Note: the PDK is modified. The flow below ran on IHP SG13G2 with a modified .lib file, in which the cells' delays, pin capacitances and power were randomly rescaled. The results are therefore not those of the original IHP SG13G2. The other PDK files (.lef, .gds, wire RC) are unchanged.

$ cat src/rtl/instr_fetch_if.sv
// Fetch-stage bus bundle: instruction memory req/ack side, decode valid/ready side,
// and the redirect/immediate return path from the extender.
interface instr_fetch_if #(
    parameter int unsigned XLEN = 32
);
    logic            imem_req;
    logic [XLEN-1:0] imem_addr;
    logic            imem_ack;
    logic [31:0]     imem_rdata;
    logic            instr_valid;
    logic            instr_ready;
    logic [31:0]     instr;
    logic [XLEN-1:0] pc;
    logic [XLEN-1:0] pc_plus4;
    logic            redirect;
    logic [XLEN-1:0] imm_ext;
    logic            err_misaligned;

    // Fetch unit side
    modport master (
        output imem_req, imem_addr, instr_valid, instr, pc, pc_plus4, err_misaligned,
        input  imem_ack, imem_rdata, instr_ready, redirect, imm_ext
    );

    // Memory / decode / extender side
    modport slave (
        input  imem_req, imem_addr, instr_valid, instr, pc, pc_plus4, err_misaligned,
        output imem_ack, imem_rdata, instr_ready, redirect, imm_ext
    );
endinterface

$ cat src/rtl/instr_fetch.sv
// Instruction fetch stage: owns the PC, fetches over req/ack, issues over valid/ready,
// and forms the next PC from pc+4 or pc+imm_ext, halting on a misaligned redirect.
module instr_fetch #(
    parameter int unsigned            XLEN     = 32,
    parameter logic        [XLEN-1:0] RESET_PC = '0
) (
    input logic          clk,
    input logic          reset,
    instr_fetch_if.master bus
);
    localparam logic [31:0]     NOP     = 32'h0000_0013;
    localparam logic [XLEN-1:0] PC_STEP = XLEN'(4);

    typedef enum logic [1:0] {StIdle, StFetch, StIssue, StHalt} state_t;

    state_t          state_q;
    logic [XLEN-1:0] pc_q;
    logic [31:0]     instr_q;
    logic            err_q;
    logic            req_q;
    logic            valid_q;
    logic [XLEN-1:0] target;

    assign target = bus.redirect ? (pc_q + bus.imm_ext) : (pc_q + PC_STEP);

    always_ff @(posedge clk) begin
        if (reset) begin
            state_q <= StIdle;
            pc_q    <= RESET_PC;
            instr_q <= NOP;
            err_q   <= 1'b0;
            req_q   <= 1'b0;
            valid_q <= 1'b0;
        end else begin
            unique case (state_q)
                StIdle: begin
                    state_q <= StFetch;
                    req_q   <= 1'b1;
                end
                StFetch: begin
                    if (bus.imem_ack) begin
                        instr_q <= bus.imem_rdata;
                        state_q <= StIssue;
                        req_q   <= 1'b0;
                        valid_q <= 1'b1;
                    end
                end
                StIssue: begin
                    if (bus.instr_ready) begin
                        valid_q <= 1'b0;
                        // pc+4 stays aligned, so only a redirect target can trap
                        if (bus.redirect && (target[1:0] != 2'b00)) begin
                            err_q   <= 1'b1;
                            state_q <= StHalt;
                        end else begin
                            pc_q    <= target;
                            state_q <= StFetch;
                            req_q   <= 1'b1;
                        end
                    end
                end
                StHalt: begin
                    req_q   <= 1'b0;
                    valid_q <= 1'b0;
                end
                default: begin
                    state_q <= StIdle;
                    req_q   <= 1'b0;
                    valid_q <= 1'b0;
                end
            endcase
        end
    end

    assign bus.imem_req       = req_q;
    assign bus.imem_addr      = pc_q;
    assign bus.instr_valid    = valid_q;
    assign bus.instr          = instr_q;
    assign bus.pc             = pc_q;
    assign bus.pc_plus4       = pc_q + PC_STEP;
    assign bus.err_misaligned = err_q;
endmodule

$ cat src/flat_wrapper.sv
// flat-port wrapper written by rule: the top's interface ports become plain ports
module instr_fetch_flat 
#(
    parameter int unsigned            XLEN     = 32,
    parameter logic        [XLEN-1:0] RESET_PC = '0
)
  (clk, reset, bus_imem_req, bus_imem_addr, bus_instr_valid, bus_instr, bus_pc, bus_pc_plus4, bus_err_misaligned, bus_imem_ack, bus_imem_rdata, bus_instr_ready, bus_redirect, bus_imm_ext);
  instr_fetch_if #(.XLEN(XLEN)) bus_i ();
  input logic clk;
  input logic reset;
  output wire logic [$bits(bus_i.imem_req)-1:0] bus_imem_req;
  output wire logic [$bits(bus_i.imem_addr)-1:0] bus_imem_addr;
  output wire logic [$bits(bus_i.instr_valid)-1:0] bus_instr_valid;
  output wire logic [$bits(bus_i.instr)-1:0] bus_instr;
  output wire logic [$bits(bus_i.pc)-1:0] bus_pc;
  output wire logic [$bits(bus_i.pc_plus4)-1:0] bus_pc_plus4;
  output wire logic [$bits(bus_i.err_misaligned)-1:0] bus_err_misaligned;
  input wire logic [$bits(bus_i.imem_ack)-1:0] bus_imem_ack;
  input wire logic [$bits(bus_i.imem_rdata)-1:0] bus_imem_rdata;
  input wire logic [$bits(bus_i.instr_ready)-1:0] bus_instr_ready;
  input wire logic [$bits(bus_i.redirect)-1:0] bus_redirect;
  input wire logic [$bits(bus_i.imm_ext)-1:0] bus_imm_ext;
  assign bus_imem_req = bus_i.imem_req;
  assign bus_imem_addr = bus_i.imem_addr;
  assign bus_instr_valid = bus_i.instr_valid;
  assign bus_instr = bus_i.instr;
  assign bus_pc = bus_i.pc;
  assign bus_pc_plus4 = bus_i.pc_plus4;
  assign bus_err_misaligned = bus_i.err_misaligned;
  assign bus_i.imem_ack = bus_imem_ack;
  assign bus_i.imem_rdata = bus_imem_rdata;
  assign bus_i.instr_ready = bus_instr_ready;
  assign bus_i.redirect = bus_redirect;
  assign bus_i.imm_ext = bus_imm_ext;
  instr_fetch #(.XLEN(XLEN), .RESET_PC(RESET_PC)) u_core (.clk(clk), .reset(reset), .bus(bus_i));
endmodule
$ cat config.mk
export PLATFORM = ihp-sg13g2
export DESIGN_NAME = instr_fetch_flat
export DESIGN_NICKNAME = d
export VERILOG_FILES = /design/src/rtl/instr_fetch_if.sv /design/src/rtl/instr_fetch.sv /design/src/flat_wrapper.sv
export SDC_FILE = /design/constraint.sdc
export NUM_CORES = 1
export LEC_CHECK = 0
export BUFFER_PORTS_ARGS = -buffer_cell sg13g2_buf_2
export CORE_UTILIZATION = 54
export DETAILED_ROUTE_END_ITERATION = 8
export LIB_FILES = /design/modified/sg13g2_stdcell_typ_1p20V_25C.lib
export PLACE_DENSITY = 0.84
export SLEW_MARGIN = 20
export SYNTH_ARGS = -nofsm -noshare
export SYNTH_HDL_FRONTEND = slang
export SYNTH_SLANG_ARGS = --single-unit
$ cat constraint.sdc
create_clock -name clk -period 2 [get_ports clk]
set_input_delay 0.3 -clock clk [delete_from_list [all_inputs] [get_ports clk]]
set_output_delay 0.3 -clock clk [all_outputs]
set_load 0.01 [all_outputs]
$ cat ihp-sg13g2_excerpts/config.mk
# Some lines of ihp-sg13g2/config.mk
# A value set with ?= is a default, which the design's own settings replace.
export DONT_USE_CELLS += \
sg13g2_lgcp_1 \
sg13g2_sighold \
sg13g2_slgcp_1 \
sg13g2_dfrbp_2
export MIN_ROUTING_LAYER    ?= Metal2
export MAX_ROUTING_LAYER    ?= Metal5
$ cat ihp-sg13g2_excerpts/tech.lef
# Some lines of ihp-sg13g2/lef/sg13g2_tech.lef
LAYER Metal1
  TYPE ROUTING ;
  DIRECTION HORIZONTAL ;
  PITCH 0.42 ;
  WIDTH 0.16 ;
END Metal1
LAYER Metal2
  TYPE ROUTING ;
  DIRECTION VERTICAL ;
  PITCH 0.48 ;
  WIDTH 0.20 ;
END Metal2
LAYER Metal3
  TYPE ROUTING ;
  DIRECTION HORIZONTAL ;
  PITCH 0.42 ;
  WIDTH 0.20 ;
END Metal3
LAYER Metal4
  TYPE ROUTING ;
  DIRECTION VERTICAL ;
  PITCH 0.48 ;
  WIDTH 0.20 ;
END Metal4
LAYER Metal5
  TYPE ROUTING ;
  DIRECTION HORIZONTAL ;
  PITCH 0.42 ;
  WIDTH 0.20 ;
END Metal5
# Some lines of ihp-sg13g2/lef/sg13g2_stdcell.lef
SITE CoreSite
  CLASS CORE ;
  SIZE 0.48 BY 3.78 ;
END CoreSite
$ cat ihp-sg13g2_excerpts/setRC.tcl
# Some lines of ihp-sg13g2/setRC.tcl
# Resistance in kohm and capacitance in pF, per um of wire. Final timing uses extracted values instead.
set_layer_rc -layer Metal2 -resistance 2.53519E-03 -capacitance 1.69121E-04
set_layer_rc -layer Metal3 -resistance 1.54329E-03 -capacitance 1.82832E-04
set_layer_rc -layer Metal4 -resistance 6.31424E-04 -capacitance 1.66454E-04
set_layer_rc -layer Metal5 -resistance 6.84051E-04 -capacitance 8.57431E-05
set_wire_rc -signal -resistance 2.07259E-03 -capacitance 1.73072E-04
set_wire_rc -clock -resistance 2.48603E-03 -capacitance 1.44812E-04
$ cat ihp-sg13g2_excerpts/modified/cells.lib
/* Modified .lib (not the original IHP SG13G2 values) */
/* Excerpt of the modified library that the flow read. Cells: for some kinds of gate, the type with
   the most instances after synthesis. It also covers part of the worst setup path after synthesis.
   Delay tables are given for some arcs of that path, cut to the rows and columns near its slews and
   loads. Of an arc's conditions, only those that set its delay on the path are kept. The other
   tables are samples, cut to their first index points. Everything else is left out. */
/* /design/modified/sg13g2_stdcell_typ_1p20V_25C.lib (modified) */
library (sg13g2_stdcell_typ_1p20V_25C) {
  delay_model : table_lookup;
  capacitive_load_unit (1,pf);
  leakage_power_unit : "1pW";
  time_unit : "1ns";
  voltage_unit : "1V";
  input_threshold_pct_fall : 50;
  input_threshold_pct_rise : 50;
  nom_voltage : 1.2;
  output_threshold_pct_fall : 50;
  output_threshold_pct_rise : 50;
  slew_lower_threshold_pct_fall : 20;
  slew_lower_threshold_pct_rise : 20;
  slew_upper_threshold_pct_fall : 80;
  slew_upper_threshold_pct_rise : 80;
  power_lut_template (POWER_7x7ds1) {
    variable_1 : input_transition_time;
    variable_2 : total_output_net_capacitance;
  }
  lu_table_template (TIMING_DELAY_7x7ds1) {
    variable_1 : input_net_transition;
    variable_2 : total_output_net_capacitance;
  }
  power_lut_template (passive_POWER_7x1ds1) {
    variable_1 : input_transition_time;
  }
  cell (sg13g2_a21oi_1) {
    area : 9.072;
    cell_leakage_power : 75.5548;
    pin (Y) {
      direction : "output";
      function : "!((A1*A2)+B1)";
      timing () {
        related_pin : "A1";
        timing_sense : negative_unate;
        timing_type : combinational;
        cell_rise (TIMING_DELAY_7x7ds1) {
          index_1 ("0.0186, 0.0966, 0.174");
          index_2 ("0.001, 0.0234, 0.039");
          values ( \
            "0.0304916, 0.116157, 0.174678", \
            "0.0472211, 0.137255, 0.196052", \
            "0.0563788, 0.154994, 0.214539" \
          );
        }
      }
    }
    pin (A1) {
      direction : "input";
      capacitance : 0.00235086;
    }
    pin (A2) {
      direction : "input";
      capacitance : 0.0023786;
    }
    pin (B1) {
      direction : "input";
      capacitance : 0.00224507;
    }
  }
  cell (sg13g2_and2_1) {
    area : 9.072;
    cell_leakage_power : 83.9421;
    pin (X) {
      direction : "output";
      function : "(A*B)";
    }
    pin (A) {
      direction : "input";
      capacitance : 0.00256799;
    }
    pin (B) {
      direction : "input";
      capacitance : 0.00256148;
    }
  }
  cell (sg13g2_and4_2) {
    area : 16.3296;
    pin (X) {
      direction : "output";
      function : "(A*B*C*D)";
      timing () {
        related_pin : "D";
        timing_sense : positive_unate;
        timing_type : combinational;
        cell_rise (TIMING_DELAY_7x7ds1) {
          index_1 ("0.0186, 0.0966");
          index_2 ("0.001, 0.0468");
          values ( \
            "0.119273, 0.189528", \
            "0.139586, 0.210106" \
          );
        }
      }
    }
    pin (A) {
      direction : "input";
      capacitance : 0.00239741;
    }
    pin (B) {
      direction : "input";
      capacitance : 0.00251751;
    }
    pin (C) {
      direction : "input";
      capacitance : 0.00251529;
    }
    pin (D) {
      direction : "input";
      capacitance : 0.00252207;
    }
  }
  cell (sg13g2_buf_1) {
    area : 7.2576;
    cell_leakage_power : 59.5712;
    pin (X) {
      direction : "output";
      function : "A";
    }
    pin (A) {
      direction : "input";
      capacitance : 0.00196915;
    }
  }
  cell (sg13g2_buf_4) {
    area : 14.5152;
    pin (X) {
      direction : "output";
      function : "A";
      timing () {
        related_pin : "A";
        timing_sense : positive_unate;
        timing_type : combinational;
        cell_fall (TIMING_DELAY_7x7ds1) {
          index_1 ("0.0186, 0.0966");
          index_2 ("0.001, 0.0936");
          values ( \
            "0.0443357, 0.0899187", \
            "0.07089, 0.117189" \
          );
        }
      }
    }
    pin (A) {
      direction : "input";
      capacitance : 0.00322087;
    }
  }
  cell (sg13g2_dfrbpq_1) {
    area : 48.9888;
    cell_leakage_power : 285.889;
    pin (Q) {
      direction : "output";
      function : "IQ";
      timing () {
        related_pin : "CLK";
        timing_sense : non_unate;
        timing_type : rising_edge;
        cell_rise (TIMING_DELAY_7x7ds1) {
          index_1 ("0.0186, 0.0966");
          index_2 ("0.001, 0.0234, 0.039");
          values ( \
            "0.118797, 0.168383, 0.201303", \
            "0.147351, 0.197374, 0.230382" \
          );
        }
      }
    }
    pin (CLK) {
      direction : "input";
      capacitance : 0.00304665;
      internal_power () {
        rise_power (passive_POWER_7x1ds1) {
          index_1 ("0.0186, 0.0966, 0.174");
          values ( \
            "0.0117096, 0.0113001, 0.0113281" \
          );
        }
      }
    }
    pin (D) {
      direction : "input";
      capacitance : 0.00156158;
    }
    pin (RESET_B) {
      direction : "input";
      capacitance : 0.00559533;
    }
    ff (IQ,IQN) {
      clear : "RESET_B'";
      clocked_on : "CLK";
      next_state : "D";
    }
  }
  cell (sg13g2_inv_1) {
    area : 5.4432;
    cell_leakage_power : 26.4613;
    pin (Y) {
      direction : "output";
      function : "!(A)";
      timing () {
        related_pin : "A";
        timing_sense : negative_unate;
        timing_type : combinational;
        cell_rise (TIMING_DELAY_7x7ds1) {
          index_1 ("0.0186, 0.0966, 0.174");
          index_2 ("0.001, 0.0234, 0.039");
          values ( \
            "0.01748, 0.0721624, 0.108916", \
            "0.0338584, 0.108272, 0.146491", \
            "0.0420404, 0.136876, 0.179551" \
          );
        }
      }
    }
    pin (A) {
      direction : "input";
      capacitance : 0.00338359;
    }
  }
  cell (sg13g2_mux2_1) {
    area : 18.144;
    cell_leakage_power : 150.267;
    pin (X) {
      direction : "output";
      function : "(!S*A0)+(S*A1)";
      timing () {
        related_pin : "A0";
        timing_sense : positive_unate;
        timing_type : combinational;
        cell_rise (TIMING_DELAY_7x7ds1) {
          index_1 ("0.0186, 0.0966");
          index_2 ("0.001, 0.0234");
          values ( \
            "0.0583219, 0.110455", \
            "0.0845385, 0.136917" \
          );
        }
      }
    }
    pin (A0) {
      direction : "input";
      capacitance : 0.0030308;
    }
    pin (A1) {
      direction : "input";
      capacitance : 0.00314422;
    }
    pin (S) {
      direction : "input";
      capacitance : 0.00550484;
    }
  }
  cell (sg13g2_nand2_1) {
    area : 7.2576;
    cell_leakage_power : 49.5598;
    pin (Y) {
      direction : "output";
      function : "!(A*B)";
      internal_power () {
        related_pin : "B";
        rise_power (POWER_7x7ds1) {
          index_1 ("0.0186, 0.0966, 0.174");
          index_2 ("0.001, 0.0234");
          values ( \
            "0.00212915, 0.00229019", \
            "0.00196264, 0.0021416", \
            "0.00208962, 0.00207429" \
          );
        }
      }
    }
    pin (A) {
      direction : "input";
      capacitance : 0.00331882;
    }
    pin (B) {
      direction : "input";
      capacitance : 0.00342484;
    }
  }
  cell (sg13g2_nand2_2) {
    area : 10.8864;
    pin (Y) {
      direction : "output";
      function : "!(A*B)";
      timing () {
        related_pin : "B";
        timing_sense : negative_unate;
        timing_type : combinational;
        cell_fall (TIMING_DELAY_7x7ds1) {
          index_1 ("0.0186, 0.0966, 0.174");
          index_2 ("0.001, 0.0468");
          values ( \
            "0.0211301, 0.0839065", \
            "0.036134, 0.107196", \
            "0.0445576, 0.127073" \
          );
        }
      }
    }
    pin (A) {
      direction : "input";
      capacitance : 0.00643036;
    }
    pin (B) {
      direction : "input";
      capacitance : 0.0065701;
    }
  }
  cell (sg13g2_nor2_1) {
    area : 7.2576;
    cell_leakage_power : 56.388;
    pin (Y) {
      direction : "output";
      function : "!(A+B)";
    }
    pin (A) {
      direction : "input";
      capacitance : 0.00319271;
    }
    pin (B) {
      direction : "input";
      capacitance : 0.00306501;
    }
  }
  cell (sg13g2_nor2_2) {
    area : 10.8864;
    pin (Y) {
      direction : "output";
      function : "!(A+B)";
      timing () {
        related_pin : "A";
        timing_sense : negative_unate;
        timing_type : combinational;
        cell_rise (TIMING_DELAY_7x7ds1) {
          index_1 ("0.0186, 0.0966, 0.174");
          index_2 ("0.001, 0.0234");
          values ( \
            "0.0346672, 0.0934586", \
            "0.0552007, 0.12047", \
            "0.0656396, 0.141442" \
          );
        }
      }
    }
    pin (A) {
      direction : "input";
      capacitance : 0.00609349;
    }
    pin (B) {
      direction : "input";
      capacitance : 0.00588454;
    }
  }
  cell (sg13g2_o21ai_1) {
    area : 9.072;
    cell_leakage_power : 65.8528;
    pin (Y) {
      direction : "output";
      function : "!((A1+A2)*B1)";
      timing () {
        related_pin : "A1";
        timing_sense : negative_unate;
        timing_type : combinational;
        cell_rise (TIMING_DELAY_7x7ds1) {
          index_1 ("0.0186, 0.0966");
          index_2 ("0.001, 0.0234");
          values ( \
            "0.0528048, 0.176665", \
            "0.0753252, 0.202265" \
          );
        }
      }
    }
    pin (A1) {
      direction : "input";
      capacitance : 0.00262981;
    }
    pin (A2) {
      direction : "input";
      capacitance : 0.00260567;
    }
    pin (B1) {
      direction : "input";
      capacitance : 0.00250351;
    }
  }
  cell (sg13g2_or2_1) {
    area : 9.072;
    cell_leakage_power : 60.8944;
    pin (X) {
      direction : "output";
      function : "(A+B)";
    }
    pin (A) {
      direction : "input";
      capacitance : 0.00232062;
    }
    pin (B) {
      direction : "input";
      capacitance : 0.00215929;
    }
  }
  cell (sg13g2_or4_1) {
    area : 14.5152;
    pin (X) {
      direction : "output";
      function : "(A+B+C+D)";
      timing () {
        related_pin : "C";
        timing_sense : positive_unate;
        timing_type : combinational;
        cell_fall (TIMING_DELAY_7x7ds1) {
          index_1 ("0.0966, 0.174");
          index_2 ("0.001, 0.0234");
          values ( \
            "0.109363, 0.159112", \
            "0.121542, 0.171777" \
          );
        }
      }
    }
    pin (A) {
      direction : "input";
      capacitance : 0.00243258;
    }
    pin (B) {
      direction : "input";
      capacitance : 0.00234732;
    }
    pin (C) {
      direction : "input";
      capacitance : 0.00231653;
    }
    pin (D) {
      direction : "input";
      capacitance : 0.00223935;
    }
  }
  cell (sg13g2_tiehi) {
    area : 7.2576;
    cell_leakage_power : 38.9043;
    pin (L_HI) {
      direction : "output";
      function : "1";
    }
  }
  cell (sg13g2_xnor2_1) {
    area : 14.5152;
    cell_leakage_power : 79.8545;
    pin (Y) {
      direction : "output";
      function : "!(A^B)";
      timing () {
        related_pin : "B";
        timing_sense : positive_unate;
        timing_type : combinational;
        when : "A";
        cell_fall (TIMING_DELAY_7x7ds1) {
          index_1 ("0.0186, 0.0966, 0.174");
          index_2 ("0.001, 0.0234");
          values ( \
            "0.0697817, 0.158294", \
            "0.100839, 0.191692", \
            "0.121006, 0.212981" \
          );
        }
      }
      internal_power () {
        related_pin : "B";
        rise_power (POWER_7x7ds1) {
          index_1 ("0.0186, 0.0966");
          index_2 ("0.001, 0.0234");
          values ( \
            "0.00914786, 0.00910984", \
            "0.00876009, 0.00894139" \
          );
        }
      }
    }
    pin (A) {
      direction : "input";
      capacitance : 0.0053407;
    }
    pin (B) {
      direction : "input";
      capacitance : 0.00483389;
    }
  }
}
Results with the modified .lib:
The excerpt's cells in the synthesized netlist

Cells by type:

| library cell                  | number | total area (µm²) |
|---|---|---|
| nand2_1                       | 104    | 754.8 |
| nor2_1                        | 91     | 660.4 |
| buf_1                         | 89     | 645.9 |
| a21oi_1                       | 72     | 653.2 |
| dfrbpq_1                      | 69     | 3,380.2 |
| xnor2_1                       | 58     | 841.9 |
| o21ai_1                       | 43     | 390.1 |
| inv_1                         | 29     | 157.9 |
| or2_1                         | 15     | 136.1 |
| and2_1                        | 13     | 117.9 |
| mux2_1                        | 6      | 108.9 |
| buf_4                         | 4      | 58.1 |
| or4_1                         | 3      | 43.5 |
| nor2_2                        | 2      | 21.8 |
| and4_2                        | 1      | 16.3 |
| nand2_2                       | 1      | 10.9 |
| tiehi                         | 1      | 7.3 |
| types not in the excerpt (18) | 161    | 1,908.4 |
| all cells                     | 762    | 9,913.5 |

Slew, load and delay along the worst setup path after synthesis

No wires, ideal clock.

Kind: flip-flop to output port
Launch clock arrival: 0.0000 ns

Arc by arc:

| library cell | timing arc | edge in and out | slew at the input (ns) | fanout | load (pF) | cell delay (ns) | arrival at the output (ns) |
|---|---|---|---|---|---|---|---|
| dfrbpq_1     | CLK to Q   | rise to rise    | 0.0000                 | 3      | 0.0196    | 0.1530          | 0.1530 |
| buf_8        | A to X     | rise to rise    | 0.0672                 | 6      | 0.0214    | 0.0621          | 0.2151 |
| and4_1       | D to X     | rise to rise    | 0.0188                 | 1      | 0.0076    | 0.1165          | 0.3316 |
| buf_8        | A to X     | rise to rise    | 0.0399                 | 4      | 0.0146    | 0.0508          | 0.3824 |
| nand4_1      | C to Y     | rise to fall    | 0.0156                 | 5      | 0.0163    | 0.1256          | 0.5081 |
| or4_1        | C to X     | fall to fall    | 0.1347                 | 3      | 0.0094    | 0.1341          | 0.6421 |
| or2_1        | B to X     | fall to fall    | 0.0360                 | 1      | 0.0031    | 0.0565          | 0.6987 |
| buf_4        | A to X     | fall to fall    | 0.0162                 | 4      | 0.0169    | 0.0514          | 0.7500 |
| nor2_2       | A to Y     | fall to rise    | 0.0198                 | 4      | 0.0138    | 0.0686          | 0.8186 |
| and3_1       | C to X     | rise to rise    | 0.0716                 | 1      | 0.0076    | 0.1029          | 0.9215 |
| buf_8        | A to X     | rise to rise    | 0.0357                 | 5      | 0.0182    | 0.0504          | 0.9719 |
| and4_2       | D to X     | rise to rise    | 0.0166                 | 3      | 0.0149    | 0.1400          | 1.1119 |
| nand2_2      | B to Y     | rise to fall    | 0.0464                 | 3      | 0.0135    | 0.0445          | 1.1564 |
| nor2_2       | B to Y     | fall to rise    | 0.0340                 | 5      | 0.0181    | 0.0784          | 1.2348 |
| nand3_1      | C to Y     | rise to fall    | 0.0820                 | 3      | 0.0105    | 0.0866          | 1.3214 |
| xnor2_1      | B to Y     | fall to fall    | 0.0712                 | 1      | 0.0100    | 0.1269          | 1.4483 |

Data arrival time: 1.4483 ns
Required time: 1.7000 ns
Setup slack: 0.2517 ns

Results with the modified .lib:
==> results.md <==
| Step | Item | Reported |
| --- | --- | --- |
| floorplanning | Die footprint | 29100 um2 |
| floorplanning | Ports placed on the boundary | 200 |
| logic synthesis | Number of instances in the synthesized netlist | 762 |
| critical path | Critical Path Fanout Max | 4 |
| logic synthesis | Yosys warnings | 1 |
| cts | Max Buffers Root-to-Sink | 2 |
| pwr | Logic gate share of total power | 9.3% |
| global routing | Maximum number of pins on one net before global-route repair | 17 |
| pwr | Leak | 250 nW |
| sta | Final Cycle Share | 91.7% |
| global routing | Antenna violations before repair | 0 |
| critical path | CP peak stage delay | 0.16 ns |
| finish | Final cell area excluding filler cells | 12400 um2 |
| sta | Final setup TNS | 0 ns |
| logic synthesis | Number of synthesized register bits | 69 |
| critical path | Category of the worst setup path launch point | flip-flop |
| placed design | # placed instances | 986 |
| pwr | Ratio of total power to cell area | 312 nW/um2 |
| finish | Count of antenna diodes in the layout | 0 |
| critical path | RR Startpoint | u_core.bus.imem_addr[4] |
| finish | Final-layout fill cell count | 961 |
| logic synthesis | Most used standard cell by instance count after synthesis | sg13g2_nand2_1 |
| logic synthesis | Cells taking the most area after synthesis | sg13g2_dfrbpq_1 34%, sg13g2_xnor2_1 8.5%, sg13g2_nand2_1 7.6% |
| drt | Post-DRT Antenna Nets | 0 |
| floorplanning | Die boundary height | 170 um |
| sta | Final Hold Viols | 0 |
| critical path | CP max-delay cell | sg13g2_and4_2 |
| hold path | Hold Path Stages | 3 |
| cts | Post-CTS clock slew at the launch and capture registers of the worst setup and hold paths | 0.02 ns |
| floorplanning | Number of tap cells added at floorplan | 0 |
| logic synthesis | Most used DFF post-synth | sg13g2_dfrbpq_1 |
| sta | Maximum achievable frequency | 545 MHz |
| drt | Detailed-route via count | 5693 |
| global routing | Global-route congestion overflow total | 0 |
| floorplanning | Die width | 170 um |
| global routing | Wire length of the first global-routing pass | 36.1 mm |
| job | Number of max-cap violations | 0 |
| hold path | Worst min path class | in -> reg |
| sta | Max-fanout violation count | 1 |
| placed design | DP HPWL | 18.9 mm |
| logic synthesis | Area share of the largest cell type after synthesis | 34.1% |
| finish | Area occupied by multi-input gates | 5440 um2 |
| global routing | Number of global-route vias before repair | 5490 |
| run status | Violations in the final reports | fanout limit |
| placed design | Final Wtd Congestion | 0.541 |
| sta | Count of endpoints failing setup in the final report | 0 |
| floorplanning | Effective utilization at floorplan | 55.6% |
| cts | Maximum level of the CTS H-tree | 4 |
| pwr | Share of total power in the clock network | 37.7% |
| sta | RSZ-0062 raised after global routing | no |
| sta | Worst clock skew on the final layout | 0.00259 ns |
| floorplanning | Standard cell core area | 17800 um2 |
| hold path | Source of the worst hold timing path | bus_imem_rdata[18] |
| placed design | Count of buffers from port buffering | 199 |
| critical path | R2r worst-path depth | 16 |
| logic synthesis | Post-synthesis average cell area | 13.0 um2 |
| critical path | Ordered cell list for the critical path | and4_2 -> nand4_1 -> or4_1 -> or2_1 -> nor2_2 -> and3_2 -> and4_2 -> nand2_2 -> nor2_2 -> buf_1 -> buf_1 -> xor2_1 -> buf_2 |
| logic synthesis | Post-synthesis instance area | 9910 um2 |
| critical path | Arrival time worst endpoint | 1.53 ns |
| critical path | Register-to-register setup slack | 0.21 ns |
| critical path | RR Endpoint | u_core.bus.imem_addr[31] |
| logic synthesis | Seq/Total Area, Yosys | 34.1% |
| pwr | Switch share | 16.2% |
| critical path | Data required time of the critical path | 1.70 ns |
| sta | Slew at the pin closest to its max-slew limit | 0.258 ns |
| finish | Total number of nets in the final design | 1087 |
| critical path | Category of the worst setup path capture point | output port |
| logic synthesis | Unique cell type count in the Yosys netlist | 35 |
| drt | Detailed Route WL | 23.6 mm |
| logic synthesis | Leading area contributor after synthesis | sg13g2_dfrbpq_1 |
| placed design | Area post-placement | 11800 um2 |
| cts | Clock tree sinks | 69 |
| finish | Synth-to-Final Area Change | 25.2% |
| drt | Drt pass-1 iters | 5 |
| finish | Share of post-route cells with drive strength above 1 | 23.5% |
| finish | Number of cells in the finished layout apart from fillers | 1027 |
| run status | Run status | complete, but fails checks |
| pwr | Worst vdd rail ir drop | 13800 uV |
| global routing | Global-route usage over all layers | 10.7% |
| drt | Via count normalized by instance count | 5.54 |
| pwr | Switching pwr | 0.627 mW |
| drt | Routed wire length per instance | 23.0 um |
| cts | Clock tree from TritonCTS | done |
| sta | Min Tclk post-route | 1.83 ns |
| logic synthesis | Top cell types by occurrence after synthesis | 104 x sg13g2_nand2_1, 91 x sg13g2_nor2_1, 89 x sg13g2_buf_1 |
| cts | Total CTS buffers | 17 |
| critical path | WS Path Type | reg -> out |
| pwr | Sequential group share of total power | 53.0% |
| drt | Post-detailed-route DRC marker count | 0 |
| sta | Relative slew margins | 89.7% |
| hold path | Capture endpoint of the worst hold path | u_core.bus.instr[18] |
| cts | Clock Tree Root | sg13g2_buf_4 |
| cts | Worst-skew pair later-pin latency | 0.21 ns |
| drt | First-iteration detailed-routing DRC count | 406 |
| floorplanning | Row Count | 35 |
| finish | Total area of sequential cells | 3390 um2 |
| pwr | P_int | 3.25 mW |
| sta | Max-slew violation count | 0 |
==> power groups by stage <==
stage	combinational (mW)	sequential [mW]	clock (mW)
after floorplan	0.198	2.07	0
after detailed placement	0.352	2.07	0
after global routing	0.396	2.06	1.54
after global placement	0.345	2.07	0
after CTS	0.355	2.06	1.48
final	0.359	2.06	1.46
==> cell families after synthesis <==
group	after synthesis	synth area share, %
AO/OA/AOI/OAI	143	14.2
XOR/XNOR	79	11.6
buffers and inverters	137	10.9
flip-flops	69	34.1
multiplexers	6	1.10
other	1	0.0732
AND/OR/NAND/NOR	327	28.0
==> worst max-delay path by stage <==
stage	startpoint	end	cells past startpoint
after floorplan	u_core.bus.imem_addr[5]	bus_pc_plus4[31]	15
final	u_core.bus.imem_addr[2]	bus_pc_plus4[29]	13
after detailed placement	bus_imm_ext[4]	u_core.bus.imem_addr[31]	15
after CTS	u_core.bus.imem_addr[5]	bus_pc_plus4[31]	12
after global routing	u_core.bus.imem_addr[3]	bus_pc_plus4[29]	13
after global placement	bus_imm_ext[4]	u_core.bus.imem_addr[31]	15
==> critical path, delay by kind of cell, from the launching register on <==
family | cells | cell delay, ns
buffers and inverters | 3 | 0.19
xor gates and xnor gates | 1 | 0.09
and+or+nand+nor | 9 | 0.90
DFF | 1 | 0.15
==> layer usage <==
layer	wire length [um]	vias to the layer above	global-route usage, %
Metal1	-	3000	-
Metal2	12800	2523	28.2
Metal3	9810	170	15.7
Metal4	948	0	0.314
Metal5	0	-	0
==> final cells by class <==
class,count,area share (%)
multi-input cells,555,43.8
flip-flops and latches,69,27.3
repair buffers,277,19.1
clock buffers,28,4.44
tie cells,69,4.03
inverters,29,1.27
==> stage by stage <==
stage	util, %	worst slack [ns]	hold slack, ns	power, mW
global placement	65.9	0.176	0.199	2.41
detailed placement	65.9	0.0707	0.201	2.42
CTS	69.1	0.0230	0.189	3.89
finish	69.6	0.166	0.201	3.88
global route	69.6	0.0224	0.179	4.00
floorplan	-	0.252	0.211	2.27
==> registers in the layout, summed over array words and instances (netlist names) <==
register,flops
u_core.bus.imem_addr,32
u_core.bus.instr,32
u_core.state_q,2
u_core.bus.err_misaligned,1
u_core.bus.imem_req,1
u_core.bus.instr_valid,1
==> timing repair <==
action | in CTS | in global routing
endpoints found under the setup margin | 1 | 5
resized for setup | 2 | 4
setup buffers | 2 | 11
hold buffers | 0 | 0
pin swaps | 1 | 6
hold endpoints to repair | 0 | 0
==> placed cells by master (no fill, tap or decap), types with 13 or more instances in the layout <==
master           instances
sg13g2_buf_2           202
sg13g2_nand2_1         104
sg13g2_nor2_1           91
sg13g2_buf_1            75
sg13g2_a21oi_1          72
sg13g2_tiehi            69
sg13g2_dfrbpq_1         66
sg13g2_xnor2_1          58
sg13g2_o21ai_1          43
sg13g2_inv_1            29
sg13g2_nand3_1          23
sg13g2_nor3_1           22
sg13g2_xor2_1           21
sg13g2_buf_8            16
sg13g2_or2_1            15
sg13g2_nand4_1          13
sg13g2_and2_1           13
sg13g2_a221oi_1         13
Power figures use the tool's default switching activity.
